File: src/rtl/seg7_scan_driver_if.sv
// Display-side signal bundle for seg7_scan_driver: scan pacing, digit data in,
// active-low anode/segment drives out.
interface seg7_scan_driver_if #(
  parameter int N_DIGITS = 8
);
  localparam int IW = (N_DIGITS > 1) ? $clog2(N_DIGITS) : 1;

  // No valid/ready here: every input is a level sampled on each clk_in edge,
  // and only rising edges of scan_in (while enable=1) advance the scan.
  logic                    scan_in;
  logic                    enable;
  logic [4*N_DIGITS-1:0]   value;
  logic [N_DIGITS-1:0]     dp_mask;
  logic [N_DIGITS-1:0]     anodes;
  logic [6:0]              segments;
  logic                    dp_n;
  logic [IW-1:0]           digit_idx;

  modport master (
    output scan_in, enable, value, dp_mask,
    input  anodes, segments, dp_n, digit_idx
  );

  modport slave (
    input  scan_in, enable, value, dp_mask,
    output anodes, segments, dp_n, digit_idx
  );
endinterface

File: src/rtl/seg7_scan_driver.sv
// Multiplexed 7-segment scanner: steps one digit per scan_in rising edge,
// latches a whole frame on wrap, decodes hex to active-low drives.
module seg7_scan_driver #(
  parameter int N_DIGITS      = 8,
  parameter bit BLANK_LEADING = 1'b0
) (
  input  logic                  clk_in,
  input  logic                  reset,
  seg7_scan_driver_if.slave     bus
);
  localparam int IW = (N_DIGITS > 1) ? $clog2(N_DIGITS) : 1;
  localparam logic [IW-1:0] LAST_IDX = IW'(N_DIGITS - 1);

  logic                  r_scan_q;
  logic [IW-1:0]         r_idx;
  logic [4*N_DIGITS-1:0] r_frame_value;
  logic [N_DIGITS-1:0]   r_frame_dp;
  logic [N_DIGITS-1:0]   r_anodes;
  logic [6:0]            r_segments;
  logic                  r_dp_n;

  logic                  w_step;
  logic                  w_wrap;
  logic [IW-1:0]         w_idx_next;
  logic [4*N_DIGITS-1:0] w_fv_next;
  logic [N_DIGITS-1:0]   w_fdp_next;
  logic [3:0]            w_nib;
  logic [N_DIGITS-1:0]   w_lz;
  logic                  w_blank;
  logic [N_DIGITS-1:0]   w_anodes;

  function automatic logic [6:0] f_decode(input logic [3:0] nib);
    case (nib)
      4'h0: f_decode = 7'b1000000;
      4'h1: f_decode = 7'b1111001;
      4'h2: f_decode = 7'b0100100;
      4'h3: f_decode = 7'b0110000;
      4'h4: f_decode = 7'b0011001;
      4'h5: f_decode = 7'b0010010;
      4'h6: f_decode = 7'b0000010;
      4'h7: f_decode = 7'b1111000;
      4'h8: f_decode = 7'b0000000;
      4'h9: f_decode = 7'b0010000;
      4'hA: f_decode = 7'b0001000;
      4'hB: f_decode = 7'b0000011;
      4'hC: f_decode = 7'b1000110;
      4'hD: f_decode = 7'b0100001;
      4'hE: f_decode = 7'b0000110;
      default: f_decode = 7'b0001110;
    endcase
  endfunction

  // Outputs are built from the next index and next frame so a step and its
  // new digit appear together one cycle later.
  always_comb begin
    w_step     = bus.scan_in & ~r_scan_q & bus.enable;
    w_idx_next = r_idx;
    if (w_step) begin
      w_idx_next = (r_idx == LAST_IDX) ? '0 : r_idx + IW'(1);
    end
    w_wrap     = w_step && (w_idx_next == '0);
    w_fv_next  = w_wrap ? bus.value   : r_frame_value;
    w_fdp_next = w_wrap ? bus.dp_mask : r_frame_dp;
    w_nib      = w_fv_next[4*w_idx_next +: 4];
  end

  // w_lz[k]: digits k..N-1 are all zero with no decimal point lit.
  always_comb begin
    logic l_run;
    l_run = 1'b1;
    w_lz  = '0;
    for (int k = N_DIGITS - 1; k >= 0; k--) begin
      l_run   = l_run & (w_fv_next[4*k +: 4] == 4'h0) & ~w_fdp_next[k];
      w_lz[k] = l_run;
    end
    w_blank = BLANK_LEADING && (w_idx_next != '0) && w_lz[w_idx_next];
  end

  always_comb begin
    w_anodes = '1;
    for (int k = 0; k < N_DIGITS; k++) begin
      w_anodes[k] = ~(bus.enable && (w_idx_next == IW'(k)));
    end
  end

  always_ff @(posedge clk_in) begin
    if (!reset) begin
      r_scan_q      <= 1'b0;
      r_idx         <= '0;
      r_frame_value <= '0;
      r_frame_dp    <= '0;
      r_anodes      <= '1;
      r_segments    <= 7'b1111111;
      r_dp_n        <= 1'b1;
    end else begin
      r_scan_q      <= bus.scan_in;
      r_idx         <= w_idx_next;
      r_frame_value <= w_fv_next;
      r_frame_dp    <= w_fdp_next;
      r_anodes      <= w_anodes;
      if (!bus.enable || w_blank) begin
        r_segments <= 7'b1111111;
        r_dp_n     <= 1'b1;
      end else begin
        r_segments <= f_decode(w_nib);
        r_dp_n     <= ~w_fdp_next[w_idx_next];
      end
    end
  end

  assign bus.anodes    = r_anodes;
  assign bus.segments  = r_segments;
  assign bus.dp_n      = r_dp_n;
  assign bus.digit_idx = r_idx;
endmodule

File: src/flat_wrapper.sv
// flat-port wrapper written by rule: the top's interface ports become plain ports
module seg7_scan_driver_flat 
#(
  parameter int N_DIGITS      = 8,
  parameter bit BLANK_LEADING = 1'b0
)
  (clk_in, reset, bus_scan_in, bus_enable, bus_value, bus_dp_mask, bus_anodes, bus_segments, bus_dp_n, bus_digit_idx);
  seg7_scan_driver_if #(.N_DIGITS(N_DIGITS)) bus_i ();
  input  logic clk_in;
  input  logic reset;
  input wire logic [$bits(bus_i.scan_in)-1:0] bus_scan_in;
  input wire logic [$bits(bus_i.enable)-1:0] bus_enable;
  input wire logic [$bits(bus_i.value)-1:0] bus_value;
  input wire logic [$bits(bus_i.dp_mask)-1:0] bus_dp_mask;
  output wire logic [$bits(bus_i.anodes)-1:0] bus_anodes;
  output wire logic [$bits(bus_i.segments)-1:0] bus_segments;
  output wire logic [$bits(bus_i.dp_n)-1:0] bus_dp_n;
  output wire logic [$bits(bus_i.digit_idx)-1:0] bus_digit_idx;
  assign bus_i.scan_in = bus_scan_in;
  assign bus_i.enable = bus_enable;
  assign bus_i.value = bus_value;
  assign bus_i.dp_mask = bus_dp_mask;
  assign bus_anodes = bus_i.anodes;
  assign bus_segments = bus_i.segments;
  assign bus_dp_n = bus_i.dp_n;
  assign bus_digit_idx = bus_i.digit_idx;
  seg7_scan_driver #(.N_DIGITS(N_DIGITS), .BLANK_LEADING(BLANK_LEADING)) u_core (.clk_in(clk_in), .reset(reset), .bus(bus_i));
endmodule
File: config.mk
export PLATFORM = asap7
export DESIGN_NAME = seg7_scan_driver_flat
export DESIGN_NICKNAME = d
export VERILOG_FILES = /design/src/rtl/seg7_scan_driver_if.sv /design/src/rtl/seg7_scan_driver.sv /design/src/flat_wrapper.sv
export SDC_FILE = /design/constraint.sdc
export NUM_CORES = 1
export LEC_CHECK = 0
export BUFFER_PORTS_ARGS = -buffer_cell BUFx2_ASAP7_75t_R
export CAP_MARGIN = 20
export CORE_ASPECT_RATIO = 1.4
export CORE_MARGIN = 1
export CORE_UTILIZATION = 35
export CORNER = BC
export DETAILED_ROUTE_END_ITERATION = 16
export GPL_TIMING_DRIVEN = 0
export SKIP_CTS_REPAIR_TIMING = 1
export SKIP_LAST_GASP = 1
export SYNTH_ARGS = -nofsm -noshare
export SYNTH_HDL_FRONTEND = slang
export SYNTH_SLANG_ARGS = --single-unit
File: constraint.sdc
# times in ps, capacitances in fF
create_clock -name clk_in -period 280 [get_ports clk_in]
set_input_delay 56 -clock clk_in [delete_from_list [all_inputs] [get_ports clk_in]]
set_output_delay 56 -clock clk_in [all_outputs]
set_load 1 [all_outputs]
==> impl_metrics.ini, run 1 <==
[global_routing]
overflow = 0
grt_pass1_wl_mm = 1.52
grt_pass1_vias = 3185
grt_max_degree = 11
grt_usage = 0.0696

[layout]
nets = 459
antenna_cells = 0
synthToLayoutAreaGrowth_pct = 20.5
drive_gt1_frac = 0.488
final_core_util = 0.429
final_cell_area_um2 = 53.9

[pwr]
power.switching_w = 0.000172
comb_power_share = 0.170
swShare = 0.246
vdd_drop_max_mv = 2.67
power.density_mw_per_mm2 = 12900
p_leak_nw = 35.5
p_total_w = 0.000698
p_int_w = 0.000526
p_clk_frac = 0.355
p_seq_frac = 0.475

[clock_network]
cts_max_level = 3
cts_buffers = 9
clkTransAtPathRegs_ps = 15
cts_tree = done
cts_num_sinks = 60
cts_root_buf = BUFx4
clock_latency_ps = 45
cts.path.max_buffers = 2

[hold_path]
hold_class = in2reg

[floorplan]
num_rows = 49
initial_utilization = 0.356
die_x_um = 11.6
die-area_um2 = 178
die_y_um = 15.4
core_um2 = 126
ios = 63

[drt]
dr.pass1.iters = 3
wl_per_cell_um = 1.95
post-route-drc-count = 0
drt-total-wl_mm = 1.01
avgViaCountPerCell = 6.40
drtIter0Drc = 119
routed-via-count = 3303
antenna_left = 0

[synth]
synth.largest_area_cell = DFFHQNx1
yosys-top-cells-area = DFFHQNx1 39%, OA211x2 11%, NAND2x1 9.6%
yosysMostFrequentCell = DFFHQNx1
ys_warn_count = 1
ys_seq_elements = 60
synth_common_cells = 60 x DFFHQNx1, 49 x NAND2x1, 41 x OA211x2, 28 x INVx1, 20 x AND2x2
ys_types = 38
syn_area_um2 = 44.7
yosys.area_share.simple = 0.252
synthCells = 340
synth_xor_area_frac = 0.0111
synth-seq-area-share = 0.391
synthAdderAreaFrac = 0.00294
synth_nets = 384
synthFlopType = DFFHQNx1
synth_top_area_share = 0.391
async_flop_share = 0
syn_avg_cell_area_um2 = 0.131
synth_comb_area_leader = compound AO/OA/AOI/OAI gates
synth_compound_area_frac = 0.261

[sta]
clock.fmax_mhz = 3630
finalCriticalPeriod_ps = 276
hold_violations = 0
finalCritPeriodShare = 0.985
holdWs_ps = 29.4
slew-limit-headroom = 0.848
fin_ws_ps = 4.20
timing.final.max_slew_violations = 0
setup_viol = 0
finClkSkew_ps = 2.36
worst_pin_slew_ps = 48.7
rsz0062_at_grt = true

[critical_path]
path_class = reg2reg
crit_arrival_ps = 313
startpoint_type = flop
cp-end-kind = flop
required_ps = 317
critPathMaxFanout = 10

[placement]
gp_congestion = 0.552
dp_worst_setup_slack_ps = -24.2
dpl_cell_area_um2 = 52.1
dp_hpwl_um = 785
io_buffers = 62

[status]
status = complete, no violations

[run]
cap_violations = 0
[stage by stage]
stage / TNS [ps] / cells
detailed placement: -144 / 500
global route: -0.429 / 516
CTS: 0 / 514
global placement: -136 / 500
floorplan: 0 / 340
finish: 0 / 516
[flip-flops by register name (all words and copies together), names as in the netlist]
| register | flops |
|---|---|
| u_core.bus.dp_n | 1 |
| u_core.bus.anodes | 8 |
| u_core.r_frame_value | 32 |
| u_core.r_scan_q | 1 |
| u_core.bus.digit_idx | 3 |
| u_core.r_frame_dp | 8 |
| u_core.bus.segments | 7 |
[worst max-delay path, cell delays in order (launching register included)]
cell and delay, ps:
DFFHQNx2 49, AND3x1 23, BUFx6f 16, XNOR2x2 34, OR3x1 22, OA211x2 28
AO22x2 24, BUFx4f 20, INVx1 12, AO21x1 15, AO221x2 20
[layout by cell type, fill, tap and decap left out, types with 2 or more instances in the layout]
cell       n
AND2x2    20
AND4x1     2
AOI22x1    2
NOR2x1     8
BUFx6f     5
BUFx3      4
BUFx4      9
INVx2      2
BUFx2     80
BUFx12     2
AND3x1     7
NOR2x2     2
XNOR2x2    2
OA31x2     2
AO22x1     3
OA211x2   41
OAI21x1    2
OR2x2      3
OA22x2     4
OAI22x1    2
AND2x4     2
INVx1     28
AO22x2     2
OA21x2    13
AO221x1    8
DFFHQNx1  58
DFFHQNx2   2
OR4x1     11
BUFx4f     2
AO32x1     2
AO21x1    14
NAND2x1   49
OR3x1     16
[final cells by class]
| cell class | count | area (um2) |
|---|---|---|
| Timing Repair Buffer | 64 | 4.69 |
| Clock buffer | 13 | 1.53 |
| Multi-Input combinational cell | 225 | 23.6 |
| Clock inverter | 1 | 0.0729 |
| Buffer | 25 | 2.30 |
| Inverter | 30 | 1.34 |
| Fill cell | 670 | 71.9 |
| Sequential cell | 60 | 17.5 |
| Tap cell | 98 | 2.86 |
[final timing paths]
kind	cells after the start	end	slack (ps)	from
worst max-delay path	10	u_core.bus.segments[1]	4	u_core.r_scan_q
worst min-delay path	2	u_core.r_frame_dp[5]	29	bus_dp_mask[5]
worst max register to register	10	u_core.bus.segments[1]	4	u_core.r_scan_q
worst min register to register	2	u_core.r_frame_dp[4]	47	u_core.r_frame_dp[4]
[kinds of logic after synthesis]
logic type | after synthesis
compound gates | 98
xor+xnor | 3
fa+ha+maj | 1
buf+inv | 55
flops | 60
simple gates | 123
[power by group through the flow]
| stage | registers [W] | logic, W | clock network, W |
|---|---|---|---|
| 2_1_floorplan | 0.000342 | 0.0000863 | 0 |
| 3_3_place_gp | 0.000342 | 0.000116 | 0 |
| 3_5_place_dp | 0.000342 | 0.000117 | 0 |
| 4_1_cts | 0.000331 | 0.000117 | 0.000251 |
| 5_1_grt | 0.000331 | 0.000124 | 0.000261 |
| 6_report | 0.000331 | 0.000119 | 0.000248 |
[layer usage]
layer  part of all wire  vias to the layer above  GRT usage  wire length, um
M7                    0                        -          0                0
M6                    0                        0          0                0
M5                0.041                        0     0.0281               41
M4                0.073                       41     0.0255               73
M3                 0.52                      147      0.152              524
M2                 0.36                     1770      0.132              365
M1                    -                     1345          -                -
Power figures use the tool's default switching activity.
==> run 2: changes to the inputs <==
--- a/config.mk
+++ b/config.mk
@@ -5,6 +5,7 @@
 export SDC_FILE = /design/constraint.sdc
 export NUM_CORES = 1
 export LEC_CHECK = 0
+export ABC_AREA = 1
 export BUFFER_PORTS_ARGS = -buffer_cell BUFx2_ASAP7_75t_R
 export CAP_MARGIN = 20
 export CORE_ASPECT_RATIO = 1.4
==> run 2 against run 1 <==
  * Area after synthesis up 26%
  * Via count rose by 24%
  * Power grew 6.2%
  * Register-to-register slack about the same
  * Largest cell class unchanged
  * Critical path type unchanged
  * Design area is 27% higher
  * Die area increased by 22%
  * Fmax is 0.16% lower
  * Sequential share of layout area shrank 6.9 points
  * Combinational power shrank 32%
  * Highest routed layer unchanged
==> impl_metrics.ini, run 2 <==
[status]
status = complete, no violations

[synth]
ys_types = 28
synth_common_cells = 85 x AOI21x1, 60 x DFFHQNx1, 59 x INVx1, 46 x OAI21x1, 40 x NOR2x1
ys_seq_elements = 60
yosys-top-cells-area = DFFHQNx1 31%, AOI21x1 18%, OAI21x1 9.5%
async_flop_share = 0
synth_top_area_share = 0.311
syn_area_um2 = 56.2
synth_nets = 499
synthFlopType = DFFHQNx1
synth.largest_area_cell = DFFHQNx1
ys_warn_count = 1
synth-seq-area-share = 0.311
syn_avg_cell_area_um2 = 0.123
yosysMostFrequentCell = AOI21x1
synthCells = 455

[sta]
timing.final.max_slew_violations = 0
finClkSkew_ps = 2.89
rsz0062_at_grt = true
fin_ws_ps = 3.74
finalCriticalPeriod_ps = 276
tns_ps = 0
setup_viol = 0
finalCritPeriodShare = 0.987
holdWs_ps = 25.8
hold_violations = 0
clock.fmax_mhz = 3620
worst_pin_slew_ps = 55.3
slew-limit-headroom = 0.827

[drt]
antenna_left = 0
wl_m3_um = 664
wl_per_cell_um = 1.90
dr.pass1.iters = 3
drtIter0Drc = 28
m2Wirelength_um = 468
routed-via-count = 4107
avgViaCountPerCell = 6.22
drt-total-wl_mm = 1.26
top_layer = M5
routed-wl-m4_um = 76
post-route-drc-count = 0

[clock_network]
cts_num_sinks = 60
clock_latency_ps = 46
cts_root_buf = BUFx4
clkTransAtPathRegs_ps = 16
cts_buffers = 9
cts.path.max_buffers = 2
cts_max_level = 3
cts_tree = done

[floorplan]
num_rows = 55
core_um2 = 158
die_y_um = 17.0
initial_utilization = 0.356
die-area_um2 = 216
ios = 63
die_x_um = 12.7

[critical_path]
critPathMaxStageDelay_ps = 44
crit_path_end = u_core.bus.segments[3]
r2r-end = u_core.bus.segments[3]
cp-end-kind = flop
r2r_slack_ps = 4
path_cells = NAND2x1, NOR3x2, NAND2x2, NOR2x2, BUFx4f, NAND2x1, AOI21x1, OAI21x1, AOI21x1, NOR2x2, INVx4, AOI21x1, AOI21x1, NAND2x2
startpoint_type = flop
crit_arrival_ps = 314
r2r-start = u_core.r_scan_q
required_ps = 318
crit_start = u_core.r_scan_q
path_class = reg2reg
crit_path_frequent_cell = AOI21x1
rr_worst_depth = 14
slowest_stage = DFFHQNx1
critPathMaxFanout = 6

[global_routing]
grt_max_degree = 11
overflow = 0
grt_pass1_vias = 4016
grt_usage = 0.0717
grt_pass1_wl_mm = 1.94

[layout]
regMostFlops = u_core.r_frame_value
most-common-layout-cells = 85 x AOI21x1, 77 x BUFx2, 59 x INVx1, 59 x DFFHQNx1, 46 x OAI21x1
drive_gt1_frac = 0.315
mostFrequentLayoutCell = AOI21x1
seqCellArea_um2 = 17.5
nets = 590
fillCellCount = 836
synthToLayoutAreaGrowth_pct = 21.8
antenna_cells = 0
multiInputGateArea_um2 = 32.9
largest_reg_flops = 32

[placement]
dp_hpwl_um = 951
gp_congestion = 0.544
io_buffers = 62
dp_worst_setup_slack_ps = -45.3

[pwr]
vdd_drop_max_mv = 4.17
p_total_w = 0.000741
power.density_mw_per_mm2 = 10800
p_leak_nw = 45.4

[hold_path]
hold_class = in2reg

[run]
cap_violations = 0
[run 2: changes by cell type after synthesis, sizes merged, moves of 6 or more]
| cell | change |
|---|---|
| NOR2 | +33 |
| OAI21 | +44 |
| OR5 | +6 |
| NAND3 | +16 |
| AND2 | -17 |
| BUF | +6 |
| OA211 | -41 |
| OR4 | -9 |
| INV | +37 |
| NAND2 | -9 |
| OR3 | -17 |
| AO21 | +13 |
| AO221 | -9 |
| AOI21 | +85 |
[run 2: critical path, delay by kind of cell, from the launching register on]
kind / cells / cell delay, ps
and+or+nand+nor: 7 / 121
buffers and inverters: 2 / 32
DFF: 1 / 44
AOI/OAI and AO/OA: 5 / 63
[run 2: kinds of logic after synthesis]
logic type,Yosys count,share of synthesized area
flip-flops,60,0.311
buffers and inverters,98,0.110
AO/OA/AOI/OAI,176,0.346
AND/OR/NAND/NOR,121,0.232
[run 2: where the power goes]
group | switching (W) | internal (W)
Sequential | 0.00000220 | 0.000325
Clock | 0.000126 | 0.000206
Combinational | 0.0000515 | 0.0000299
[run 2: area by class of cell]
cell class,count,area share
sequential,60,0.256
buffer,31,0.0464
timing repair buffer,80,0.0912
tap,110,0.0469
clock inverter,1,0.00107
multi-input combinational,297,0.480
clock buffer,14,0.0317
inverter,67,0.0467
[run 2: worst min path at each step]
stage	startpoint	to	cells past startpoint
2_1_floorplan	u_core.r_frame_value[20]	u_core.r_frame_value[20]	3
3_3_place_gp	u_core.r_frame_value[20]	u_core.r_frame_value[20]	3
3_5_place_dp	u_core.r_frame_value[20]	u_core.r_frame_value[20]	3
4_1_cts	bus_scan_in	u_core.r_scan_q	2
5_1_grt	bus_value[3]	u_core.r_frame_value[3]	3
6_report	bus_value[3]	u_core.r_frame_value[3]	3
[run 2: through the flow]
stage	utilization	instances	instance area, um2
after detailed placement	0.405	627	63.9
after CTS	0.419	642	66.2
after global placement	0.405	627	63.9
after floorplan	-	455	56.2
final	0.433	660	68.4
after global routing	0.433	660	68.4
[run 2: metal layers]
metal  vias up  GRT usage
M1        1675          -
M2        2230      0.146
M3         161      0.156
M4          41     0.0183
M5           0     0.0258
M6           0          0
M7           -          0
==> run 3: changes to the inputs <==
--- a/config.mk
+++ b/config.mk
@@ -10,10 +10,11 @@
 export CAP_MARGIN = 20
 export CORE_ASPECT_RATIO = 1.4
 export CORE_MARGIN = 1
-export CORE_UTILIZATION = 35
+export CORE_UTILIZATION = 55
 export CORNER = BC
 export DETAILED_ROUTE_END_ITERATION = 16
 export GPL_TIMING_DRIVEN = 0
+export PLACE_DENSITY = 0.78
 export SKIP_CTS_REPAIR_TIMING = 1
 export SKIP_LAST_GASP = 1
 export SYNTH_ARGS = -nofsm -noshare
==> run 3 against run 2 <==
  * Sequential share of layout area grew 0.45 points
  * Wire length fell by 8.9%
  * Fmax about the same
  * Global-route usage grew 2.6 points
  * Register-to-register slack about the same
  * First-iteration DRC count increased by 50%
  * Largest cell class unchanged
  * Highest routed layer unchanged
==> impl_metrics.ini, run 3 (synthesized netlist as in run 2, its figures left out) <==
[status]
status = complete, no violations

[critical_path]
slowest_stage = DFFHQNx1
critPathMaxStageDelay_ps = 44
crit_arrival_ps = 315
startpoint_type = flop
path_cells = NAND2x1, NOR3x2, NAND2x2, AND2x2, BUFx6f, BUFx6f, OAI21x1, AOI21x1, NOR2x1, BUFx2, BUFx3, NAND2x1, AO21x1
critPathMaxFanout = 10
required_ps = 319
cp-end-kind = flop
path_class = reg2reg

[global_routing]
grt_max_degree = 11
overflow = 0
grt_pass1_vias = 3893
grt_usage = 0.0982
grt_pass1_wl_mm = 1.82

[clock_network]
cts_num_sinks = 60
cts_buffers = 9
clkTransAtPathRegs_ps = 16
cts_root_buf = BUFx4
clock_latency_ps = 47
cts_max_level = 3
cts_tree = done
cts.path.max_buffers = 2

[layout]
largest_reg_flops = 32
final_cell_area_um2 = 67.3
synthToLayoutAreaGrowth_pct = 19.7
fin_cells = 635
regMostFlops = u_core.r_frame_value
nets = 588
most-common-layout-cells = 85 x AOI21x1, 76 x BUFx2, 59 x INVx1, 59 x DFFHQNx1, 46 x OAI21x1
mostFrequentLayoutCell = AOI21x1
drive_gt1_frac = 0.313
antenna_cells = 0

[placement]
io_buffers = 62
placed_cells = 603
dp_hpwl_um = 859
gp_congestion = 0.560
dpl_cell_area_um2 = 63.2

[sta]
worst_pin_slew_ps = 54.1
clock.fmax_mhz = 3620
tns_ps = 0
finalCritPeriodShare = 0.987
rsz0062_at_grt = true
slew-limit-headroom = 0.831
timing.final.max_slew_violations = 0
finalCriticalPeriod_ps = 276
finClkSkew_ps = 2.97
holdWs_ps = 25.2
setup_viol = 0
hold_violations = 0

[run]
cap_violations = 0

[drt]
top_layer = M5
drtIter0Drc = 42
wl_per_cell_um = 1.80
wl_m3_um = 601
post-route-drc-count = 0
dr.pass1.iters = 3
routed-via-count = 4124
m2Wirelength_um = 393
avgViaCountPerCell = 6.49
antenna_left = 0
drt-total-wl_mm = 1.14
routed-wl-m4_um = 97

[floorplan]
num_rows = 43
initial_utilization = 0.571
die_x_um = 10.5
die_y_um = 14.0
core_um2 = 98.4
die-area_um2 = 147
ios = 63

[pwr]
p_leak_nw = 44.7
power.density_mw_per_mm2 = 10300
vdd_drop_max_mv = 4.15
p_total_w = 0.000690

[hold_path]
hold_class = in2reg
[run 3: cell count changes in the layout (fill, tap and decap cells not counted), sizes merged]
cell  delta
BUF      -2
INV      +1
[run 3: worst max-delay path: cells and delay by family (launching register included)]
| family | cells | cell delay [ps] |
|---|---|---|
| AOI/OAI and AO/OA | 3 | 38 |
| buffers and inverters | 4 | 74 |
| DFF | 1 | 44 |
| and+or+nand+nor | 6 | 105 |
[run 3: area by class of cell]
class	instances	area, um2
Multi-Input combinational cell	297	32.9
Fill cell	541	31.2
Sequential cell	60	17.5
Timing Repair Buffer	78	5.96
Buffer	31	3.32
Inverter	67	3.19
Tap cell	86	2.51
Clock buffer	14	1.74
Clock inverter	2	0.146
[run 3: routing by layer]
layer | up-vias | GRT usage
M2 | 2200 | 0.196
M3 | 209 | 0.212
M4 | 44 | 0.0265
M1 | 1671 | -
M6 | 0 | 0
M7 | - | 0
M5 | 0 | 0.0402
[run 3: through the flow]
step                       util  worst slack [ps]
after global placement    0.642             -40.1
after CTS                 0.661             -13.8
final                     0.683              3.57
after floorplan               -              1.30
after global routing      0.683             -4.65
after detailed placement  0.642             -43.0
[run 3: where the power goes]
part	switching [W]	leakage [nW]	internal (W)
Combinational	0.0000510	33.8	0.0000319
Sequential	0.00000222	9.38	0.000325
Clock	0.000126	1.50	0.000153
[run 3: path summary, 6_finish.rpt]
path              slack (ps)                  from                       to  cells past startpoint
setup reg to reg           4       u_core.r_scan_q   u_core.bus.segments[4]                     13
hold reg to reg           45  u_core.r_frame_dp[3]     u_core.r_frame_dp[3]                      2
hold / removal            25          bus_value[8]  u_core.r_frame_value[8]                      3
setup / recovery           4       u_core.r_scan_q   u_core.bus.segments[4]                     13
